File: src/rtl/taint_mon_pkg.sv
// rtl/taint_mon_pkg.sv - shared state encoding and record layout for the taint-sum monitor
package taint_mon_pkg;

    localparam int STATE_W   = 2;
    localparam int REC_CYC_W = 32;
    localparam int REC_TOT_W = 11;

    typedef enum logic [STATE_W-1:0] {
        ST_CLEAN   = 2'd0,
        ST_TAINTED = 2'd1,
        ST_DRAINED = 2'd2
    } mon_state_e;

    // Record layout for the default parameterisation (CYC_WIDTH=32, TOT_WIDTH=11).
    typedef struct packed {
        logic [REC_CYC_W-1:0] cyc;
        logic [REC_TOT_W-1:0] tot;
    } taint_rec_t;

endpackage

File: src/rtl/taint_mon_fifo.sv
// rtl/taint_mon_fifo.sv - single-clock record FIFO with valid/ready pop and full/empty flags
module taint_mon_fifo #(
    parameter int WIDTH = 43,
    parameter int DEPTH = 4
) (
    input  logic             clk_i,
    input  logic             rst_i,
    input  logic             push_i,
    input  logic [WIDTH-1:0] wdata_i,
    input  logic             ready_i,
    output logic [WIDTH-1:0] rdata_o,
    output logic             full_o,
    output logic             empty_o
);

    localparam int AW = $clog2(DEPTH);

    logic [WIDTH-1:0] mem_q [DEPTH];
    logic [AW:0]      wr_q;
    logic [AW:0]      rd_q;
    logic             pop;
    logic             wr_en;

    assign empty_o = (wr_q == rd_q);
    assign full_o  = (wr_q[AW] != rd_q[AW]) && (wr_q[AW-1:0] == rd_q[AW-1:0]);
    assign pop     = ready_i && !empty_o;
    // A push into a full FIFO still lands when the head leaves on the same edge.
    assign wr_en   = push_i && (!full_o || pop);
    assign rdata_o = mem_q[rd_q[AW-1:0]];

    always_ff @(posedge clk_i) begin
        if (rst_i) begin
            wr_q <= '0;
            rd_q <= '0;
        end else begin
            if (wr_en) begin
                mem_q[wr_q[AW-1:0]] <= wdata_i;
                wr_q                <= wr_q + {{AW{1'b0}}, 1'b1};
            end
            if (pop) begin
                rd_q <= rd_q + {{AW{1'b0}}, 1'b1};
            end
        end
    end

endmodule

File: src/rtl/taint_sum_monitor.sv
// rtl/taint_sum_monitor.sv - taint_sum aggregator with peak/first-seen tracking; TAINT_SUM_MONITOR_LOG_EN adds record FIFO
module taint_sum_monitor
    import taint_mon_pkg::*;
#(
    parameter  int NUM_SRC    = 8,
    parameter  int SUM_WIDTH  = 8,
    parameter  int CYC_WIDTH  = 32,
    parameter  int FIFO_DEPTH = 4,
    localparam int TOT_WIDTH  = SUM_WIDTH + $clog2(NUM_SRC)
) (
    input  logic                           clock,
    input  logic                           reset,
    input  logic                           en,
    input  logic [NUM_SRC*SUM_WIDTH-1:0]   src_sum,
    output logic [TOT_WIDTH-1:0]           total,
    output logic [TOT_WIDTH-1:0]           max_total,
    output logic [CYC_WIDTH-1:0]           cycle,
    output logic                           first_valid,
    output logic [CYC_WIDTH-1:0]           first_cycle,
    output logic [1:0]                     state,
    output logic                           rec_valid,
    input  logic                           rec_ready,
    output logic [CYC_WIDTH+TOT_WIDTH-1:0] rec_data,
    output logic [15:0]                    drop_cnt
);

    logic [TOT_WIDTH-1:0]           total_q, max_q, sum_d;
    logic [CYC_WIDTH-1:0]           cycle_q, cycle_d, first_cycle_q;
    logic                           first_valid_q;
    mon_state_e                     state_q;
    logic                           push_d;
    logic [CYC_WIDTH+TOT_WIDTH-1:0] rec_d;

    always_comb begin
        sum_d = '0;
        for (int i = 0; i < NUM_SRC; i++) begin
            sum_d = sum_d + TOT_WIDTH'(src_sum[i*SUM_WIDTH +: SUM_WIDTH]);
        end
    end

    assign cycle_d = cycle_q + CYC_WIDTH'(1);
    // Records carry the post-edge values, so they match what total/cycle show next.
    assign push_d  = en && (sum_d != total_q);
    assign rec_d   = {cycle_d, sum_d};

    always_ff @(posedge clock) begin
        if (reset) begin
            total_q       <= '0;
            max_q         <= '0;
            cycle_q       <= '0;
            first_valid_q <= 1'b0;
            first_cycle_q <= '0;
            state_q       <= ST_CLEAN;
        end else if (en) begin
            total_q <= sum_d;
            cycle_q <= cycle_d;
            if (sum_d > max_q) begin
                max_q <= sum_d;
            end
            case (state_q)
                ST_CLEAN: if (sum_d != '0) begin
                    state_q       <= ST_TAINTED;
                    first_valid_q <= 1'b1;
                    first_cycle_q <= cycle_d;
                end
                ST_TAINTED: if (sum_d == '0) state_q <= ST_DRAINED;
                ST_DRAINED: if (sum_d != '0) state_q <= ST_TAINTED;
                default:    state_q <= ST_CLEAN;
            endcase
        end
    end

    assign total       = total_q;
    assign max_total   = max_q;
    assign cycle       = cycle_q;
    assign first_valid = first_valid_q;
    assign first_cycle = first_cycle_q;
    assign state       = state_q;

`ifdef TAINT_SUM_MONITOR_LOG_EN
    logic                           fifo_full, fifo_empty;
    logic [CYC_WIDTH+TOT_WIDTH-1:0] fifo_rdata;
    logic [15:0]                    drop_q;

    taint_mon_fifo #(
        .WIDTH (CYC_WIDTH + TOT_WIDTH),
        .DEPTH (FIFO_DEPTH)
    ) u_fifo (
        .clk_i   (clock),
        .rst_i   (reset),
        .push_i  (push_d),
        .wdata_i (rec_d),
        .ready_i (rec_ready),
        .rdata_o (fifo_rdata),
        .full_o  (fifo_full),
        .empty_o (fifo_empty)
    );

    always_ff @(posedge clock) begin
        if (reset) begin
            drop_q <= '0;
        end else if (push_d && fifo_full && !rec_ready && drop_q != 16'hFFFF) begin
            drop_q <= drop_q + 16'd1;
        end
    end

    assign rec_valid = !fifo_empty;
    assign rec_data  = fifo_empty ? '0 : fifo_rdata;
    assign drop_cnt  = drop_q;
`else
    logic unused_log;
    assign unused_log = ^{rec_ready, push_d, rec_d};
    assign rec_valid  = 1'b0;
    assign rec_data   = '0;
    assign drop_cnt   = '0;
`endif

endmodule
File: config.mk
export PLATFORM = ihp-sg13g2
export DESIGN_NAME = taint_sum_monitor
export DESIGN_NICKNAME = d
export VERILOG_FILES = /design/src/rtl/taint_mon_pkg.sv /design/src/rtl/taint_mon_fifo.sv /design/src/rtl/taint_sum_monitor.sv
export SDC_FILE = /design/constraint.sdc
export NUM_CORES = 1
export LEC_CHECK = 0
export ABC_AREA = 1
export ABC_CLOCK_PERIOD_IN_PS = 9000
export BUFFER_PORTS_ARGS = -buffer_cell sg13g2_buf_1
export CELL_PAD_IN_SITES_DETAIL_PLACEMENT = 2
export CELL_PAD_IN_SITES_GLOBAL_PLACEMENT = 2
export CORE_MARGIN = 20
export CORE_UTILIZATION = 34
export DETAILED_ROUTE_END_ITERATION = 6
export GPL_ROUTABILITY_DRIVEN = 0
export GPL_TIMING_DRIVEN = 0
export PLACE_DENSITY_LB_ADDON = 0.3
export SYNTH_ARGS = -nofsm -noshare
export SYNTH_HDL_FRONTEND = slang
export SYNTH_SLANG_ARGS = --single-unit
File: constraint.sdc
create_clock -name clock -period 9 [get_ports clock]
set_clock_uncertainty 0.2 [all_clocks]
set_input_delay 0 -clock clock [delete_from_list [all_inputs] [get_ports clock]]
set_output_delay 0 -clock clock [all_outputs]
set_load 0.01 [all_outputs]
==> results of run 1 <==
-- registers in the layout, summed over array words and instances (netlist names) --
register     cells
state            2
max_total       11
first_cycle     32
cycle           32
first_valid      1
total           11
-- worst max path at each step --
stage | start | end | cells after the start
detailed placement | src_sum[1] | first_cycle[9] | 30
CTS | cycle[0] | cycle[31] | 31
global placement | cycle[0] | cycle[31] | 31
finish | cycle[0] | cycle[31] | 31
floorplan | cycle[0] | cycle[31] | 31
global route | cycle[0] | cycle[31] | 31
-- through the flow --
step	std cells	power, mW	setup slack [ps]	utilization [%]	area, µm²
floorplan	1052	1.22	6130	-	12800
global placement	1206	1.40	5770	41.4	13900
detailed placement	1232	1.43	5520	41.9	14100
CTS	1259	1.84	5630	44.4	14900
global route	1259	1.95	5250	44.4	14900
finish	1259	1.82	5620	44.4	14900
-- final cells by class --
class | count | area share (%)
Sequential cell | 89 | 29.3
Timing Repair Buffer | 183 | 9.10
Inverter | 119 | 4.45
Buffer | 87 | 4.59
Multi-Input combinational cell | 608 | 40.1
Clock inverter | 7 | 0.256
Clock buffer | 17 | 5.03
Tie cell | 149 | 7.26
-- worst max-delay path: cells and delay by family (launching register included) --
family | cells | cell delay [ps]
compound gates | 1 | 60
xor+xnor | 1 | 120
buf+inv | 5 | 280
flops | 1 | 260
simple gates | 24 | 2350
-- timing repair --
action | CTS | global route
hold endpoints to repair | 12 | 0
hold buffers | 3 | 0
endpoints found under the setup margin | 0 | 0
-- logic make-up after synthesis --
kind of cell,count (synthesis),synth area share [%]
flip-flops,89,37.3
XOR/XNOR,100,12.4
other,2,0.124
buffers and inverters,206,11.5
AND/OR/NAND/NOR,308,23.0
AO/OA/AOI/OAI,200,15.7
-- power breakdown --
group          switching, mW  internal, mW  total (mW)
sequential            0.0274         0.620       0.648
combinational          0.474         0.295       0.769
clock                  0.132         0.269       0.401
-- metal layers --
layer	vias up	GRT usage [%]	routed length (µm)
Metal1	3446	-	-
Metal2	2695	20.8	16800
Metal3	55	13.4	14000
Metal4	0	0	359
Metal5	-	0	0
-- layout by cell type (no fill, tap or decap), types with 16 or more instances in the layout --
cell type	netlist	routed
a21oi_1	107	107
buf_1	78	258
buf_16	0	16
dfrbpq_1	89	89
inv_1	115	122
nand2_1	122	122
nand2_2	27	27
nand2b_1	21	21
nand3_1	44	44
nor2_1	29	29
o21ai_1	89	89
tiehi	1	89
tielo	1	60
xnor2_1	57	57
xor2_1	43	43
==> impl_results.md, run 1 <==
- Status: complete, but fails checks
- Failing checks: max-fanout violations
- Clock Tree Root: buf_8
- Initial antenna violation count: 0
- Fin nets: 1322
- First-pass GRT wire length: 49100 µm
- Final hold vios: 0
- Fillcell total: 2375
- Synth Cell Area: 11700 µm²
- Hold Slack: 40.1 ps
- Total gr overflow: 0
- Layout Area Growth over Synthesis: 27.5%
- Top cell type by total area after synthesis: dfrbpq_1
- Distinct cells, synth: 32
- CTS Buffer Depth: 2
- Critical path endpoint category: flip-flop
- Avg WL per Cell: 24.8 µm
- HP Class: primary input to flip-flop
- Post-CTS setup buffer count: 0
- Gate Count Post-Synth: 905
- Area of the multi-input gates: 5970 µm²
- Clock latency at the later pin of the worst-skew pair: 300 ps
- Tapcell count: 0
- Synth top cells by count: 122 x nand2_1, 115 x inv_1, 107 x a21oi_1
- RSZ-0062 raised after global routing: no
- Clock-pin slew on the worst setup and hold paths: 30 ps
- Initial core utilization: 34.9%
- Seq cells post-synth: 89
- CTS buffer count: 17
- Most common flop cell mapped by yosys: dfrbpq_1
- Setup-failing EPs final: 0
- CTS tree: done
- Drt total wl: 31200 µm
- Top cells by area, synth: dfrbpq_1 37%, a21oi_1 8.3%, nand2_1 7.6%
- R2R depth: 31
- Clock Sinks: 89
- Via count: 6196
- R2R Path Start: cycle[0]
- Period minus WS final: 3380 ps
- R2R setup slack: 5620 ps
- Setup TNS: 0 ps
- Boundary Pins: 217
- Vias/cell: 4.92
- Hold path depth: 5
- Initial drt markers: 214
- Slowest CP cell: dfrbpq_1
- Yosys warning count: 1
- Count leader, synth: nand2_1
- Seq/Total Area, Yosys: 37.3%
- PwrDens: 122 nW/µm²
- Most used cell, CP: nand2_2
- Global Route Usage Sum: 8.36%
- Dpl hpwl: 25900 µm
- Crit Reg-Reg Endpoint: cycle[31]
- Die Ht: 225 µm
- Row cnt: 48
- Crit path arrival time: 3350 ps
- Slew margin rel.: 88.9%
- CP max stage delay: 260 ps
- Worst setup path category: flip-flop to flip-flop
- Initial DRT Pass Iterations: 4
- Hold path startpoint: src_sum[56]
- Final Max Tran Viols: 0
- Startpoint types: flip-flop
- Final period utilization: 37.5%
- Die area: 50800 µm²
- Area of the core: 33500 µm²
- DRC viols: 0
- Max rail drop VDD: 0.00590 V
- Port Buf Inserts: 154
- Yosys top cell area share: 37.3%
- # Max-Cap Violations: 0
- CTS HTree Levels: 4
- # resized after CTS: 0
- Layout cell share with drive strength beyond 1: 7.15%
- Vias in the first global route: 7124
- CP required: 8980 ps
- Max-fanout violation count: 1
- Worst slew pin tran: 279 ps
- Syn_area_per_cell: 12.9 µm²
- Hold Crit Endpoint: total[1]
- Die width: 225 µm
- LEAKAGE: 1190 nW
- Antenna Cells: 0
- Peak Freq: 296 MHz
- Largest net degree at the start of global routing: 17
- Post-route ant nets: 0
- Storage element area: 4360 µm²
- Worst-path maximum fanout: 6
Note: power is estimated with default switching activity, not from simulation.
==> run 2: changes to the inputs <==
ABC_CLOCK_PERIOD_IN_PS = 2900   (was 9000)
CORE_UTILIZATION = 29   (was 34)
clock period = 2.9 ns   (was 9 ns; I/O delays follow)
==> run 2 against run 1 <==
Highest routed layer unchanged. Non-clock buffer count up 150. Sequential power grew to 3.1 times the previous value. Cell area grew 13%. Largest cell class unchanged. Register-to-register slack worse by 6100 ps. Setup slack worse by 6100 ps. Critical path type unchanged. The run ends with max-fanout violations, negative setup slack unresolved. Global-route usage is 0.66 points higher. Maximum frequency rose by 1.5%. Die area grew 14%. Core utilization shrank 1.8 points. Sequential cell count did not move. Clock power increased to 3.2 times the previous value.
==> impl_results.md, run 2 (synthesis results as in run 1) <==
- Int Power: 4.18 mW
- Initial drt markers: 348
- Crit path arrival time: 3300 ps
- R2R Path Start: cycle[1]
- Worst slew pin tran: 300 ps
- First-pass GRT wire length: 58800 µm
- CTS buffer count: 17
- # Max-Cap Violations: 0
- Tapcell count: 0
- Clock power share: 19.5%
- Largest net degree at the start of global routing: 17
- Total gr overflow: 0
- Slew margin rel.: 88.0%
- Setup-failing EPs final: 17
- Period minus WS final: 3330 ps
- HP Class: primary input to flip-flop
- Die area: 58000 µm²
- CTS tree: done
- CTS HTree Levels: 4
- Power Total: 6.50 mW
- Hold path startpoint: src_sum[56]
- Clock Sinks: 89
- Most used cell, CP: nand2_2
- Sequential power share: 31.1%
- Worst setup path category: flip-flop to flip-flop
- Layout cell share with drive strength beyond 1: 15.0%
- Vias/cell: 5.02
- Final Max Tran Viols: 0
- Row cnt: 52
- Antenna Cells: 0
- Slowest CP cell: and3_2
- CP required: 2880 ps
- Final hold vios: 0
- Peak Freq: 301 MHz
- Initial antenna violation count: 0
- Drt total wl: 39900 µm
- Clock-pin slew on the worst setup and hold paths: 30 ps
- Fin nets: 1472
- Initial DRT Pass Iterations: 4
- RSZ-0062 raised after global routing: yes
- Area of the multi-input gates: 6250 µm²
- Commonest non-fill, non-tap cells in the layout: 374 x buf_1, 104 x inv_1, 89 x o21ai_1, 89 x tiehi, 87 x nand2_1
- Sw Ratio: 35.7%
- Avg WL per Cell: 28.3 µm
- Via count: 7077
- CP max stage delay: 200 ps
- Critical path endpoint category: flip-flop
- Global Route Usage Sum: 9.02%
- Final worst-path setup slack: -427 ps
- Storage element area: 4370 µm²
- Status: complete, but fails checks
- R2R depth: 33
- Most common cell after layout, fill and taps aside: buf_1
- Vias in the first global route: 7804
- GRT Max-Usage Layer: Metal2
- CTS Buffer Depth: 2
- Metal4 Use GR: 0.300%
- Startpoint types: flip-flop
- Fillcell total: 2782
- Port Buf Inserts: 154
- Clock latency at the later pin of the worst-skew pair: 310 ps
- Metal2 Track Usage GR: 24.0%
- Sw Pwr: 2.32 mW
- Comb pwr share: 49.4%
- DRC viols: 0
- Dpl hpwl: 26000 µm
- Hold Slack: 86.6 ps
- Die Ht: 241 µm
- Worst-path maximum fanout: 2
- Die width: 241 µm
- Clock Tree Root: buf_8
- Final period utilization: 115%
- Max-fanout violation count: 1
- Hold path depth: 6
- Crit Reg-Reg Endpoint: cycle[31]
- Metal3 usage: 13.0%
- Hold Crit Endpoint: total[1]
- LEAKAGE: 1460 nW
- R2R setup slack: -430 ps
- Max rail drop VDD: 0.0153 V
- Boundary Pins: 217
- Layout Area Growth over Synthesis: 43.7%
- Area of the core: 39300 µm²
- Post-route ant nets: 0
- Failing checks: max-fanout violations, negative setup slack
- Initial core utilization: 29.7%
- PwrDens: 387 nW/µm²
[run 2: cell count changes in the layout (fill, tap and decap cells not counted), sizes merged]
cell / before / now
buf: 284 / 435
dlygate4sd3: 3 / 2
[run 2: worst max-delay path: cells and delay by family, from the launching register on]
kind,cells,cell delay (ps)
and+or+nand+nor,24,2150
buffers and inverters,7,450
DFF,1,190
xor gates and xnor gates,1,100
AOI/OAI and AO/OA,1,80
[run 2: how the worst max path moves through the flow]
stage,endpoint,from,depth (start not counted)
CTS,cycle[31],cycle[1],31
global route,cycle[31],cycle[1],33
detailed placement,first_cycle[24],src_sum[1],30
global placement,cycle[31],cycle[0],31
finish,cycle[31],cycle[1],33
floorplan,cycle[31],cycle[0],31
[run 2: metrics by stage]
| stage | cells | util, % | setup TNS, ps | setup WS, ps | cell area [µm²] |
|---|---|---|---|---|---|
| detailed placement | 1232 | 35.7 | -21930 | -533 | 14100 |
| floorplan | 1052 | - | 0 | 25.2 | 12800 |
| global route | 1409 | 42.7 | -14760 | -671 | 16800 |
| finish | 1409 | 42.7 | -3770 | -427 | 16800 |
| CTS | 1410 | 40.8 | -947 | -106 | 16100 |
| global placement | 1206 | 35.3 | -11280 | -327 | 13900 |
[run 2: power by group through the flow]
stage          Clock (mW)  Sequential [mW]  Combinational [mW]
5_1_grt              1.33             2.03                3.58
4_1_cts              1.25             2.01                2.61
3_5_place_dp            0             2.03                2.43
3_3_place_gp            0             2.02                2.35
2_1_floorplan           0             2.05                1.74
6_report             1.27             2.02                3.21
[run 2: layout make-up]
class / count / area share (%)
clock inverters: 7 / 0.227
plain buffers: 87 / 4.24
inverters: 119 / 4.20
tie cells: 149 / 6.44
flip-flops and latches: 89 / 26.0
repair buffers: 333 / 17.2
clock buffers: 17 / 4.46
multi-input cells: 608 / 37.2
[run 2: per-layer routing]
layer	vias to the layer above	wire length [µm]
Metal1	3743	-
Metal2	3251	23400
Metal3	83	16000
Metal4	0	499
Metal5	-	0
[run 2: repair_timing]
| action | 4_1_cts | 5_1_grt |
|---|---|---|
| resized for setup | 26 | 128 |
| gates cloned | 0 | 0 |
| endpoints found under the hold margin | 13 | 0 |
| endpoints found under the setup margin | 44 | 64 |
| setup buffers | 171 | 65 |
| pin swaps | 23 | 61 |
| hold buffers | 2 | 0 |
==> run 3: changes to the inputs <==
==> constraint.sdc (replaced) <==
create_clock -name clock -period 2.9 [get_ports clock]
set_clock_uncertainty 0.2 [all_clocks]
set_input_delay 0.29 -clock clock [delete_from_list [all_inputs] [get_ports clock]]
set_output_delay 0.29 -clock clock [all_outputs]
set_load 0.01 [all_outputs]
==> run 3 against run 2 <==
The run still ends with max-fanout violations, negative setup slack unresolved. Maximum frequency decreased by 1.4%. Total power grew 0.25%. Setup slack worse by 49 ps. Final cell count rose by 0.71%. Register-to-register slack lost 50 ps. Non-clock buffer count grew 10. Core utilization is 0.73 points higher. Sequential power about the same. Count of clock-buffer cells in the layout stayed put.
==> impl_results.md, run 3 (synthesis results as in run 1) <==
- R2R Path Start: cycle[0]
- R2R depth: 33
- Port Buf Inserts: 154
- Critical path endpoint category: flip-flop
- Place WS: -823 ps
- First-pass GRT wire length: 59400 µm
- Status: complete, but fails checks
- Int Power: 4.20 mW
- Hold path startpoint: reset
- Clock latency at the later pin of the worst-skew pair: 300 ps
- Most common cell after layout, fill and taps aside: buf_1
- Initial DRT Pass Iterations: 4
- Final Max Tran Viols: 0
- Initial antenna violation count: 0
- Commonest non-fill, non-tap cells in the layout: 381 x buf_1, 102 x inv_1, 89 x o21ai_1, 89 x tiehi, 85 x dfrbpq_1
- Initial drt markers: 309
- Area of the core: 39300 µm²
- Drt total wl: 40200 µm
- Global Route Usage Sum: 9.05%
- DRC viols: 0
- Period minus WS final: 3380 ps
- Tapcell count: 0
- CTS tree: done
- Worst-path maximum fanout: 2
- Vias in the first global route: 7876
- CTS Buffer Depth: 2
- Sequential power share: 31.0%
- Sw Ratio: 35.6%
- Sw Pwr: 2.32 mW
- Peak Freq: 296 MHz
- Final hold vios: 0
- Comb pwr share: 49.8%
- Largest net degree at the start of global routing: 17
- Post-route ant nets: 0
- Vias/cell: 4.98
- Row cnt: 52
- Avg WL per Cell: 28.3 µm
- Layout Area Growth over Synthesis: 46.1%
- Max rail drop VDD: 0.0129 V
- Buffers & Inverters on Critical Path: 7
- Die width: 241 µm
- Non-Filler Instances: 1419
- Setup-failing EPs final: 56
- Worst setup path category: flip-flop to flip-flop
- # Max-Cap Violations: 0
- Failing checks: max-fanout violations, negative setup slack
- Clock-pin slew on the worst setup and hold paths: 30 ps
- Via count: 7066
- Crit-path leading delay family: simple AND/OR/NAND/NOR gates
- Cells after DPL: 1232
- Max-fanout violation count: 1
- Die Ht: 241 µm
- Layout cell share with drive strength beyond 1: 16.8%
- Initial core utilization: 29.7%
- Slowest CP cell: dfrbpq_2
- Worst slew pin tran: 262 ps
- Slew margin rel.: 89.6%
- LEAKAGE: 1450 nW
- Antenna Cells: 0
- Boundary Pins: 217
- Clock power share: 19.2%
- Crit path arrival time: 3350 ps
- Hold Crit Endpoint: first_valid
- R2R setup slack: -480 ps
- HP Class: primary input to flip-flop
- Fin nets: 1482
- CP max stage delay: 200 ps
- Hold buffer count at cts: 0
- Crit Reg-Reg Endpoint: first_cycle[31]
- CP required: 2870 ps
- Clock Tree Root: buf_8
- Final period utilization: 116%
- Hold path depth: 2
- CTS HTree Levels: 4
- Most used cell, CP: nand2_2
- Clock Sinks: 89
- PwrDens: 382 nW/µm²
- Startpoint types: flip-flop
- Final worst-path setup slack: -476 ps
- CTS buffer count: 17
- Die area: 58000 µm²
- RSZ-0062 raised after global routing: yes
- Dpl hpwl: 26000 µm
- Total gr overflow: 0
[run 3: how the worst max path moves through the flow]
stage                     slack [ps]         endpoint       start  depth (start not counted)
after floorplan                   30        cycle[31]    cycle[0]                         31
after global placement          -560   first_cycle[5]  src_sum[1]                         29
after detailed placement        -820  first_cycle[24]  src_sum[1]                         30
after CTS                       -110     max_total[1]  src_sum[9]                         33
after global routing            -770  first_cycle[31]    cycle[1]                         33
final                           -480  first_cycle[31]    cycle[0]                         33
[run 3: metal layers]
layer   track usage, %  routed length [µm]
Metal5               0                   0
Metal4           0.563                1280
Metal3            13.1               16100
Metal2            23.8               22800
[run 3: cell type report]
type | count | area, µm²
Fill cell | 2746 | 22300
Tie cell | 149 | 1080
Sequential cell | 89 | 4370
Clock inverter | 7 | 38.1
Buffer | 85 | 693
Clock buffer | 17 | 749
Timing Repair Buffer | 345 | 3100
Inverter | 119 | 713
Multi-Input combinational cell | 608 | 6340
[run 3: power by group through the flow]
stage / combinational [mW] / sequential, mW / clock [mW]
4_1_cts: 2.92 / 2.02 / 1.25
5_1_grt: 3.62 / 2.04 / 1.32
3_5_place_dp: 2.43 / 2.03 / 0
6_report: 3.24 / 2.02 / 1.25
2_1_floorplan: 1.74 / 2.05 / 0
3_3_place_gp: 2.35 / 2.02 / 0
[run 3: timing repair]
action,in CTS,in global routing
endpoints found under the setup margin,54,65
resized for setup,63,131
pin swaps,61,70
setup buffers,176,55
[run 3: metrics by stage]
step	area, µm²	total power, mW	hold slack (ps)	util, %	setup TNS (ps)
after detailed placement	14100	4.45	87.4	35.7	-35250
after global routing	17100	6.97	82.1	43.4	-25470
after CTS	16400	6.18	67.7	41.8	-3100
after global placement	13900	4.37	88.0	35.3	-24600
final	17100	6.52	71.0	43.4	-9110
after floorplan	12800	3.78	90.7	-	0
